[config.mk]
export PLATFORM = asap7
export DESIGN_NAME = mult_accumulator
export DESIGN_NICKNAME = d
export VERILOG_FILES = /design/src/rtl/mult_accumulator.sv
export SDC_FILE = /design/constraint.sdc
export NUM_CORES = 1
export LEC_CHECK = 0
export ABC_CLOCK_PERIOD_IN_PS = 760
export BUFFER_PORTS_ARGS = -buffer_cell BUFx2_ASAP7_75t_R
export CAP_MARGIN = 20
export CORE_MARGIN = 1
export CORE_UTILIZATION = 65
export CORNER = BC
export DETAILED_ROUTE_END_ITERATION = 6
export PLACE_DENSITY = 0.87
export SLEW_MARGIN = 20
export SYNTH_ARGS = -nofsm -noshare
export SYNTH_HDL_FRONTEND = slang
export SYNTH_SLANG_ARGS = --single-unit
[constraint.sdc]
# times in ps, capacitances in fF
create_clock -name clk -period 760 [get_ports clk]
set_input_delay 38 -clock clk [delete_from_list [all_inputs] [get_ports clk]]
set_output_delay 38 -clock clk [all_outputs]
set_load 2 [all_outputs]
[src/rtl/mult_accumulator.sv]
// mult_accumulator
//   Sums unsigned products from the upstream array multiplier into frames
//   (dot-product style) and presents each frame's sum, term count and
//   overflow flag on a registered valid/ready output. This block holds the
//   first register stage after the multiplier array.
//
// Ports:
//   clk, rst       single clock, synchronous active-high reset
//   in_valid/in_ready/in_product/in_last   product input beat stream
//   out_valid/out_ready                    result handshake
//   out_acc, out_count, out_overflow       frame sum, term count, overflow
//   busy           a frame is partially accumulated
//
// Build option:
//   MULT_ACCUMULATOR_SATURATE_EN  when defined, the accumulator clamps to
//                                 all-ones on overflow instead of wrapping.
module mult_accumulator #(
  parameter int BITS     = 64,
  parameter int ACC_BITS = 136,
  parameter int LEN_BITS = 8
) (
  input  logic                  clk,
  input  logic                  rst,
  input  logic                  in_valid,
  output logic                  in_ready,
  input  logic [2*BITS-1:0]     in_product,
  input  logic                  in_last,
  output logic                  out_valid,
  input  logic                  out_ready,
  output logic [ACC_BITS-1:0]   out_acc,
  output logic [LEN_BITS-1:0]   out_count,
  output logic                  out_overflow,
  output logic                  busy
);

  typedef enum logic {IDLE, ACCUM} state_t;

  state_t state, next_state;

  logic [ACC_BITS-1:0] acc;
  logic [LEN_BITS-1:0] count;
  logic                ovf;

  logic                accept;
  logic                close;
  logic [ACC_BITS-1:0] base_acc;
  logic [LEN_BITS-1:0] base_count;
  logic                base_ovf;
  logic [ACC_BITS:0]   sum;
  logic [ACC_BITS-1:0] new_acc;
  logic [LEN_BITS-1:0] new_count;
  logic                new_ovf;

  assign in_ready = !out_valid || out_ready;
  assign accept   = in_valid && in_ready;
  assign busy     = (state == ACCUM);

  // A beat in IDLE starts a fresh frame, so it adds to zero rather than
  // to whatever is held in acc.
  always_comb begin
    base_acc   = (state == IDLE) ? '0 : acc;
    base_count = (state == IDLE) ? '0 : count;
    base_ovf   = (state == IDLE) ? 1'b0 : ovf;
    sum        = {1'b0, base_acc} + {{(ACC_BITS + 1 - 2*BITS){1'b0}}, in_product};
    new_ovf    = base_ovf | sum[ACC_BITS];
`ifdef MULT_ACCUMULATOR_SATURATE_EN
    // Once overflow has occurred the sum stays pinned at full scale.
    new_acc    = new_ovf ? '1 : sum[ACC_BITS-1:0];
`else
    new_acc    = sum[ACC_BITS-1:0];
`endif
    new_count  = base_count + 1'b1;
    close      = in_last || (new_count == '1);
  end

  always_comb begin
    next_state = state;
    if (accept) begin
      next_state = close ? IDLE : ACCUM;
    end
  end

  always_ff @(posedge clk) begin
    if (rst) begin
      state <= IDLE;
    end else begin
      state <= next_state;
    end
  end

  always_ff @(posedge clk) begin
    if (rst) begin
      acc   <= '0;
      count <= '0;
      ovf   <= 1'b0;
    end else if (accept) begin
      if (close) begin
        acc   <= '0;
        count <= '0;
        ovf   <= 1'b0;
      end else begin
        acc   <= new_acc;
        count <= new_count;
        ovf   <= new_ovf;
      end
    end
  end

  // A closing beat has priority over a plain handshake: when both happen
  // in one cycle the register reloads and out_valid stays high.
  always_ff @(posedge clk) begin
    if (rst) begin
      out_valid    <= 1'b0;
      out_acc      <= '0;
      out_count    <= '0;
      out_overflow <= 1'b0;
    end else if (accept && close) begin
      out_valid    <= 1'b1;
      out_acc      <= new_acc;
      out_count    <= new_count;
      out_overflow <= new_ovf;
    end else if (out_valid && out_ready) begin
      out_valid    <= 1'b0;
    end
  end

endmodule

**Word-level counts from Yosys, hierarchy flattened**

Index checks and enable logic that the tools add are counted.

- Input bits: 133
- Output and inout bits: 148
- Word-level logic and storage cells: 28
- Bits in registers: 292

- Equal/unequal tests: 1
- $add $sub $neg: 2
- Bitwise gates (word level): 1
- Muxes and demuxes: 9
- Reductions and logical operators: 7

Operator list:

| operator | count |
|---|---|
| two-way mux 136 bit | 2 |
| adder 136 x 128 -> 137 bit | 1 |
| two-way mux 8 bit | 2 |
| adder 8 x 1 -> 8 bit, second input constant | 1 |
| == test 8 bit, second input constant | 1 |
| two-way mux 1 bit | 5 |
| logical AND 1 bit | 3 |
| logical OR 1 bit | 2 |
| nonzero test 2 bit | 1 |
| logical NOT 1 bit | 1 |
| bitwise OR 1 bit | 1 |

**Depth between registers and ports, before layout**

Gate-level depths: netlist of run 1.

- Depth in word-level cells: 6
- Gate-level depth with buffers: 17
- Depth with buffers taken out: 12

**Least setup slack after synthesis of run 1**

Ideal clock, no wire load.

- Kind: reg-to-reg
- Start: register state, in the netlist busy
- End: register out_acc[98]
- Setup time: 15.2 ps
- Cell stages (with the launch flop): 15
- Slack: 399.0 ps
- Data required time: 744.8 ps
- Period minus slack after synthesis: 361.0 ps
- Path buffers: 2
- Data arrival time: 345.8 ps
- Path through: DFFHQNx1 BUFx6f BUFx6f OR3x1 AO221x1 AO22x2 OR4x1 OA211x2 OA211x2 OAI21x1 AO221x1 AO221x1 XNOR2x2 NAND2x1 OA211x2

- Cells in the longest elaborated chain, start to end: 5
- Elaborated cells between the ends (all ways): 7
- Classes of those cells: add/sub (2); eq/ne (1); mux (2); reduce/logical (2)

Ends and longest elaborated chain:

| what | RTL line | source |
|---|---|---|
| from (decl) | 38 | `state_t state, next_state;` |
| from (signal assigned) | 87 | `state <= next_state;` |
| branches (longest 5 deep; another with adder 136 x 128 -> 137 bit) | n/a |  |
| to (signal assigned) | 119 | `out_acc <= new_acc;` |
| to (decl) | 30 | `output logic [ACC_BITS-1:0] out_acc,` |

Parallel ways; which one is timed is not known.
A chain may end at the register's enable or synchronous reset.

**Final worst setup path of run 1**

- Start: register state, in the netlist busy
- End: register out_acc[135]

The elaborated chain is that of the path after synthesis.

==> out/qor.txt, run 1 <==
status: finished clean
vias: 37500
Critical Path Source Type: register
NumNets Final: 4139
crit path kind: reg -> reg
PortBufs: 280
DRC: 0
worst skew pair latency: 72 ps
Vias/cell: 8.79
CTS tree: built
DP Area: 467 um2
most frequent cells in the layout: 376 x INVx1, 376 x AND2x2, 333 x AO21x1
min cycle time layout: 509 ps
drt first pass iters: 4
fin area: 476 um2
Ys Warns: 1
r2r setup slk: 251 ps
Inserted Clock Buffers: 19
CP max stage delay: 84 ps
total clock sinks: 292
hold_buf cts: 2
Non-Filler Instances: 4264
root buf cell: BUFx8
worst vdd ir: 3180 uV
Post-CTS Setup Bufs: 0
cells resized by post-CTS repair: 0
post-synthesis sequential area ratio: 18.4%
Max Slew Vio Count: 0
global-route wire length before repair: 17.5 mm
Worst Hold Class: in -> reg
Area Growth Syn to Fin: 3.05%
share of layout cells above drive strength 1: 40.1%
GP Congestion: 0.660
maximum clock rate: 1960 MHz
row count: 98
Least-Margin Pin Slew: 254 ps
Post-synth ARST share: 0%
WL per Instance: 2.77 um
num ports: 281
final core occ: 67.6%
Post-Syn Instances: 4011
synthesized cell area: 462 um2
cell area power density: 3530 mW/mm2
Iter 0 DRT Violations: 1071
Post-Syn Nets: 4144
Die W: 28.7 um
clock skew after layout: 7.32 ps
WP data arrival: 567 ps
critical path peak fanout: 73
Yosys cell types: 45
Main synth FF type: DFFHQNx1
final hold vios: 0
FF+latch count, synth: 292
ANT nets after route: 0
global route overflow: 0
maxcap violations: 0
TNS Setup: 0 ps
setup violators final: 0
H-tree depth: 1
ANT cells: 0
Req. time, crit path: 818 ps
worst-path cell chain: BUFx6f -> BUFx16f -> OR3x1 -> NAND2x1 -> AO32x1 -> AND4x1 -> AND2x2 -> AND3x1 -> AO211x2 -> AO21x1 -> OR3x1 -> OAI21x1 -> OR5x1 -> NAND3x1
DIE AREA: 822 um2
RSZ-0062 raised after global routing: no
final wirelength: 11.8 mm
Die H: 28.7 um
Leak: 0.326 uW
Longest Clk Path Bufs: 3
post-synthesis average cell area: 0.115 um2
core area: 704 um2
Initial Utilization: 65.6%
vias in the first global route: 32200
HPWL after DPL: 9.29 mm
Rel. slew slack: 20.7%
largest net degree at the start of global routing: 103
Period Utilization, post-route: 67.0%
dpl cells: 4226
all-layer global routing usage: 16.4%
cell mode on critical path: OR3x1
CP max stage cell: DFFHQNx3
clock-pin slew on the worst setup and hold paths: 14 ps
crit end category: register
==> worst max-delay path, delay by kind of cell, from the launching register on <==
family | cells | cell delay (ps)
DFF | 1 | 84
AOI/OAI and AO/OA | 4 | 99
buffers and inverters | 2 | 56
and+or+nand+nor | 8 | 208
==> power breakdown <==
part	switching, uW	internal (uW)
clock	241	257
sequential	37.4	621
combinational	293	235
==> registers in the layout, indices dropped and copies added, names as in the netlist <==
register      count
out_overflow      1
count             8
acc             136
out_valid         1
busy              1
ovf               1
out_count         8
out_acc         136
==> path summary, 6_finish.rpt <==
| check | from | endpoint | cells after the start |
|---|---|---|---|
| hold reg to reg | acc[132] | acc[132] | 1 |
| setup / recovery | busy | out_acc[135] | 14 |
| hold / removal | out_ready | out_valid | 4 |
| setup reg to reg | busy | out_acc[135] | 14 |
==> cell type report <==
type / count / area (um2)
inverters: 378 / 16.6
flip-flops and latches: 292 / 85.2
well taps: 246 / 7.17
fillers: 3775 / 228
multi-input cells: 3009 / 335
clock inverters: 8 / 1.36
repair buffers: 306 / 23.9
clock buffers: 25 / 6.71
==> synth_stat cells (22+ instances only) <==
cell	instances	area (um2)
AO221x1	99	14.4
OR3x1	124	10.8
OA211x2	178	20.8
AOI22x1	35	5.10
OR2x2	127	11.1
XOR2x2	96	15.4
AND2x2	378	33.1
INVx1	377	16.5
AO21x1	334	29.2
AOI221x1	22	4.49
NOR2x1	143	12.5
AO22x1	64	8.40
NOR3x1	44	7.06
MAJx2	29	3.81
BUFx3	27	2.36
OA21x2	228	23.3
AO32x1	23	2.68
XNOR2x2	168	26.9
DFFHQNx1	292	85.1
OAI22x1	146	21.3
NAND2x1	276	24.1
OAI21x1	129	15.0
OR4x1	42	4.29
AND3x1	99	8.66
BUFx2	295	21.5
AND4x1	30	3.06
AOI21x1	103	12.0
==> cells by family (layout without fill, tap and decap cells) <==
group / after synthesis / in the layout / share of synthesized area, %
buffers and inverters: 710 / 717 / 9.07
flip-flops: 292 / 292 / 18.4
AO/OA/AOI/OAI: 1439 / 1439 / 37.2
adder cells (fa/ha/maj): 29 / 29 / 0.823
XOR/XNOR: 265 / 265 / 9.20
AND/OR/NAND/NOR: 1276 / 1276 / 25.2
==> per-layer routing <==
| metal | GRT usage (%) | wire length (um) | part of all wire [%] |
|---|---|---|---|
| M2 | 38.0 | 3910 | 33 |
| M6 | 0 | 9 | 0.076 |
| M3 | 32.2 | 5500 | 47 |
| M5 | 5.00 | 593 | 5.0 |
| M7 | 0 | 0 | 0 |
| M4 | 4.79 | 1810 | 15 |
==> per-stage QoR <==
step           setup WS [ps]  total power (uW)  hold slack [ps]
4_1_cts                  255              1680             5.27
2_1_floorplan            399              1130             33.3
3_3_place_gp             264              1190             33.9
5_1_grt                  247              1720             7.31
6_report                 251              1680             9.68
3_5_place_dp             258              1190             34.7
No activity file was read; power rests on OpenSTA's default activity.
==> inputs of run 2 (changes only) <==
Settings changed: ABC_CLOCK_PERIOD_IN_PS 760 to 453, CORE_UTILIZATION 65 to 56, PLACE_DENSITY 0.87 to 0.8.
Clock period 760 ps to 453 ps, I/O delays scaled along.
==> run 2 against run 1 <==
Effect of this change: wire length rose by 6.0%; sequential share of layout area fell by 0.27 points; utilization decreased by 8.7 points; largest power group unchanged.
==> out/qor.txt, run 2 (same netlist as run 1, synthesis figures left out) <==
critical path peak fanout: 61
TNS Setup: 0 ps
Least-Margin Pin Slew: 196 ps
largest registers: acc: 136 flops, out_acc: 136 flops
final core occ: 58.9%
cell area power density: 5880 mW/mm2
grt peak-use layer: M2
GP Congestion: 0.679
vias in the first global route: 32700
worst-path cell chain: BUFx6f -> BUFx3 -> BUFx6f -> NOR3x1 -> AO21x1 -> AO22x1 -> AO32x1 -> AND3x1 -> AOI221x1 -> OAI21x1 -> AO32x1 -> AO21x1 -> AO21x1 -> OA21x2 -> NOR2x1
Area Growth Syn to Fin: 4.65%
min cycle time layout: 444 ps
crit path launch: busy
WL per Instance: 2.88 um
Worst Reg-to-Reg Cells: 15
cell mode on critical path: AO21x1
vias: 38100
WP data arrival: 501 ps
Inserted Clock Buffers: 19
maxcap violations: 0
Hold WS: 0.986 ps
CP max stage cell: DFFHQNx3
ANT cells: 0
area occupied by registers: 85.2 um2
Fillers: 4587
final hold vios: 0
DIE AREA: 944 um2
Worst Hold Class: in -> reg
M4 usage: 5.06%
total power: 2850 uW
DRC: 0
Critical Path Source Type: register
RR Startpoint: busy
routing usage on M3: 30.3%
status: finished clean
final wirelength: 12.5 mm
setup violators final: 0
worst skew pair latency: 76 ps
num ports: 281
Iter 0 DRT Violations: 1011
grt M2 use: 35.5%
worst vdd ir: 3560 uV
RSZ-0062 raised after global routing: no
Initial Utilization: 56.3%
global-route wire length before repair: 18.3 mm
Period Utilization, post-route: 97.9%
CP max stage delay: 50 ps
r2r setup slk: 9 ps
Die H: 30.7 um
row count: 106
CTS tree: built
crit path kind: reg -> reg
worst r2r dst: out_acc[132]
root buf cell: BUFx8
share of layout cells above drive strength 1: 41.4%
ANT nets after route: 0
Req. time, crit path: 510 ps
all-layer global routing usage: 15.4%
DP Area: 472 um2
NumNets Final: 4210
Leak: 0.331 uW
Rel. slew slack: 38.8%
most frequent cells in the layout: 376 x INVx1, 376 x AND2x2, 331 x AO21x1
Die W: 30.7 um
clock skew after layout: 9.32 ps
fin area: 484 um2
Longest Clk Path Bufs: 3
HPWL after DPL: 10.1 mm
total clock sinks: 292
Multi-input gate area: 336 um2
maximum clock rate: 2250 MHz
crit end category: register
global route overflow: 0
PortBufs: 280
drt first pass iters: 5
Max Slew Vio Count: 0
H-tree depth: 1
Vias/cell: 8.75
largest net degree at the start of global routing: 62
clock-pin slew on the worst setup and hold paths: 15 ps
core area: 821 um2
Setup crit end: out_acc[132]
==> run 2: changes by cell type in the layout (fill, tap and decap cells not counted), moves of 2 or more <==
cell	change
INVx8	+2
INVx3	+3
NOR3x1	-7
BUFx2	+31
BUFx16f	-4
AO21x1	-2
BUFx3	+26
BUFx6f	+17
NOR3x2	+7
INVx6	-2
AO21x2	+2
==> run 2: per-stage QoR <==
| step | instances | setup WS, ps |
|---|---|---|
| after floorplan | 4011 | 92.0 |
| after global placement | 4284 | 40.8 |
| after detailed placement | 4284 | 36.4 |
| after CTS | 4351 | 25.4 |
| after global routing | 4356 | 1.23 |
| final | 4356 | 9.31 |
==> run 2: per-layer routing <==
| layer | wire length [um] | part of all wire (%) |
|---|---|---|
| M2 | 4230 | 34 |
| M3 | 5850 | 47 |
| M4 | 1900 | 15 |
| M5 | 532 | 4.2 |
| M6 | 14 | 0.11 |
| M7 | 0 | 0 |
==> run 2: report_power, final <==
group	total (uW)	switching, uW	internal (uW)
clock	832	416	417
sequential	1100	60.6	1040
combinational	912	506	405
==> run 2: layout make-up <==
type / instances / area share (%)
Multi-Input combinational cell: 3009 / 69.5
Sequential cell: 292 / 17.6
Clock inverter: 10 / 0.329
Clock buffer: 24 / 1.32
Tap cell: 266 / 1.60
Timing Repair Buffer: 377 / 6.18
Inverter: 378 / 3.43
==> run 2: repair_timing <==
item | 4_1_cts | 5_1_grt
endpoints found under the setup margin | 0 | 3
setup buffers | 0 | 5
hold endpoints to repair | 40 | 0
resized for setup | 0 | 12
hold buffers | 33 | 0
==> run 2: critical path, delay by kind of cell (launching register included) <==
family / cells / cell delay [ps]
compound gates: 9 / 191
simple gates: 3 / 77
flops: 1 / 50
buf+inv: 3 / 45
==> run 2: how the worst min path moves through the flow <==
| stage | end | cells after the start | slack [ps] | start |
|---|---|---|---|---|
| global placement | acc[132] | 1 | 34 | acc[132] |
| CTS | out_acc[64] | 5 | 0.01 | in_product[64] |
| floorplan | acc[71] | 2 | 33 | in_valid |
| detailed placement | acc[132] | 1 | 34 | acc[132] |
| global route | out_acc[111] | 5 | 0.4 | in_product[111] |
| finish | out_acc[111] | 5 | 1 | in_product[111] |
==> inputs of run 3 (changes only) <==
Settings changed: ABC_AREA from default to 1.
==> run 3 against run 2 <==
Effect of this change: power is 12% lower; fmax grew 7.4%; global-route usage is 0.96 points higher; final cell count grew 4.1%; utilization grew 2.0 points; clock skew fell by 0.96 ps; combinational power is 27% lower; worst hold slack improved by 2.1 ps; count of clock-buffer cells in the layout up 2; critical endpoint is now acc[103]; highest routed layer is now M7.
==> out/qor.txt, run 3 <==
status: finished clean
cell mode on critical path: NOR2x1
Req. time, crit path: 506 ps
final wirelength: 12.3 mm
vias: 34800
CTS tree: built
Yosys cell types: 42
TNS Setup: 0 ps
maximum clock rate: 2420 MHz
Die W: 29.8 um
GP Congestion: 0.713
Vias/cell: 7.68
hold_buf cts: 53
total power: 2510 uW
setup violators final: 0
synthesized cell area: 434 um2
WP data arrival: 466 ps
M2 wire length: 3.74 mm
H-tree depth: 1
global route overflow: 0
Period Utilization, post-route: 91.2%
Longest Clk Path Bufs: 3
num ports: 281
ANT cells: 0
row count: 102
CP max stage cell: DFFHQNx3
commonest non-fill, non-tap cell in the layout: INVx1
final hold vios: 0
share of layout cells above drive strength 1: 24.5%
Iter 0 DRT Violations: 516
vias in the first global route: 31500
most numerous cell in the Yosys netlist: INVx1
CP max stage delay: 53 ps
Rel. slew slack: 26.7%
Initial Utilization: 56.7%
Post-Syn Instances: 3974
critical path peak fanout: 22
largest net degree at the start of global routing: 75
worst-path cell chain: BUFx6f -> BUFx6f -> NOR2x1 -> NAND2x1 -> INVx1 -> NOR2x1 -> NAND2x1 -> NOR2x1 -> NAND2x1 -> INVx2 -> AOI21x1 -> OAI21x1 -> AOI21x1 -> OAI21x1 -> NOR2x1 -> OAI21x1 -> AOI21x1
wire length on M4: 1.72 mm
Critical Path Source Type: register
worst vdd ir: 4400 uV
RSZ-0062 raised after global routing: no
DRC: 0
largest registers: acc: 136 flops, out_acc: 136 flops
clock skew after layout: 8.36 ps
Worst Hold Class: in -> reg
most frequent cells in the layout: 648 x INVx1, 577 x NOR2x1, 482 x OAI21x1
NumNets Final: 4399
cells resized by post-CTS repair: 0
crit end category: register
Main synth FF type: DFFHQNx1
Fillers: 4446
DIE AREA: 891 um2
Post-synth ARST share: 0%
total clock sinks: 292
Inserted Clock Buffers: 18
Max Slew Vio Count: 0
Post-CTS Setup Bufs: 0
ANT nets after route: 0
Top Family by Delay on Critical Path: simple AND/OR/NAND/NOR gates
global-route wire length before repair: 18.0 mm
worst skew pair latency: 71 ps
all-layer global routing usage: 16.3%
largest area contributor in the netlist: DFFHQNx1
Ys Warns: 1
drt first pass iters: 4
M3 wire length: 6.16 mm
ranking of synthesized cells by area: DFFHQNx1 20%, OAI21x1 13%, AOI21x1 12%, NOR2x1 12%, NAND2x1 7.5%
post-synthesis average cell area: 0.109 um2
root buf cell: BUFx8
Post-Syn Nets: 4107
clock-pin slew on the worst setup and hold paths: 20 ps
post-synthesis sequential area ratio: 19.6%
post-synth top area share: 19.6%
crit path kind: reg -> reg
Post-synth top cells: 649 x INVx1, 577 x NOR2x1, 482 x OAI21x1
core area: 766 um2
FF+latch count, synth: 292
Buf/Inv on CP: 4
PortBufs: 280
min cycle time layout: 413 ps
cell area power density: 5390 mW/mm2
Leak: 0.306 uW
WL per Instance: 2.72 um
maxcap violations: 0
HPWL after DPL: 10.5 mm
Least-Margin Pin Slew: 234 ps
Die H: 29.8 um
Area Growth Syn to Fin: 7.46%
[run 3: report_power, final]
part,leakage (uW),switching [uW],total (uW),internal [uW]
sequential,0.0479,37.0,1070,1030
clock,0.00658,385,775,390
combinational,0.251,425,668,243
total,0.306,846,2510,1670
[run 3: worst paths after layout]
check                                     from          end  slack, ps  cells after the start
worst max register to register            busy     acc[103]         40                     17
worst min register to register     out_acc[87]  out_acc[87]         35                      1
worst min-delay path            in_product[83]  out_acc[83]          3                      6
worst max-delay path                      busy     acc[103]         40                     17
[run 3: logic make-up after synthesis]
family	synth area share [%]
AOI/OAI and AO/OA	34.2
xor gates and xnor gates	4.80
adders and majority gates	0.0604
buffers and inverters	9.61
DFF	19.6
and+or+nand+nor	31.7
[run 3: per-stage QoR]
step	instances	setup WS [ps]	hold WS, ps	cell area, um2	utilization (%)
after floorplan	3974	135	32.0	434	-
after global placement	4449	66.0	34.8	456	59.5
after detailed placement	4449	62.8	35.1	456	59.5
after CTS	4534	61.0	0.359	467	60.9
after global routing	4534	38.9	1.14	467	60.9
final	4534	39.9	3.10	467	60.9
[run 3: per-layer routing]
metal / vias to the layer above / GRT usage, % / part of all wire (%)
M7: - / 0 / 0.032
M6: 2 / 0 / 0.032
M5: 12 / 5.45 / 5.6
M4: 460 / 4.88 / 14
M3: 2652 / 35.3 / 50
M2: 18500 / 33.6 / 30
M1: 13200 / - / -
[run 3: layout make-up]
cell class	count	area [um2]	area share (%)
sequential	292	85.2	18.3
clock inverter	6	0.816	0.175
clock buffer	26	6.30	1.35
timing repair buffer	376	29.0	6.21
tap	256	7.46	1.60
inverter	684	30.5	6.54
multi-input combinational	2894	307	65.9
[run 3: worst reg2reg max path, stage by stage, from the launching register on]
cell and delay, ps:
DFFHQNx3 53, BUFx6f 24, BUFx6f 40, NOR2x1 34, NAND2x1 11, INVx1 13
NOR2x1 16, NAND2x1 20, NOR2x1 20, NAND2x1 20, INVx2 10, AOI21x1 22
OAI21x1 28, AOI21x1 32, OAI21x1 17, NOR2x1 16, OAI21x1 10, AOI21x1 12
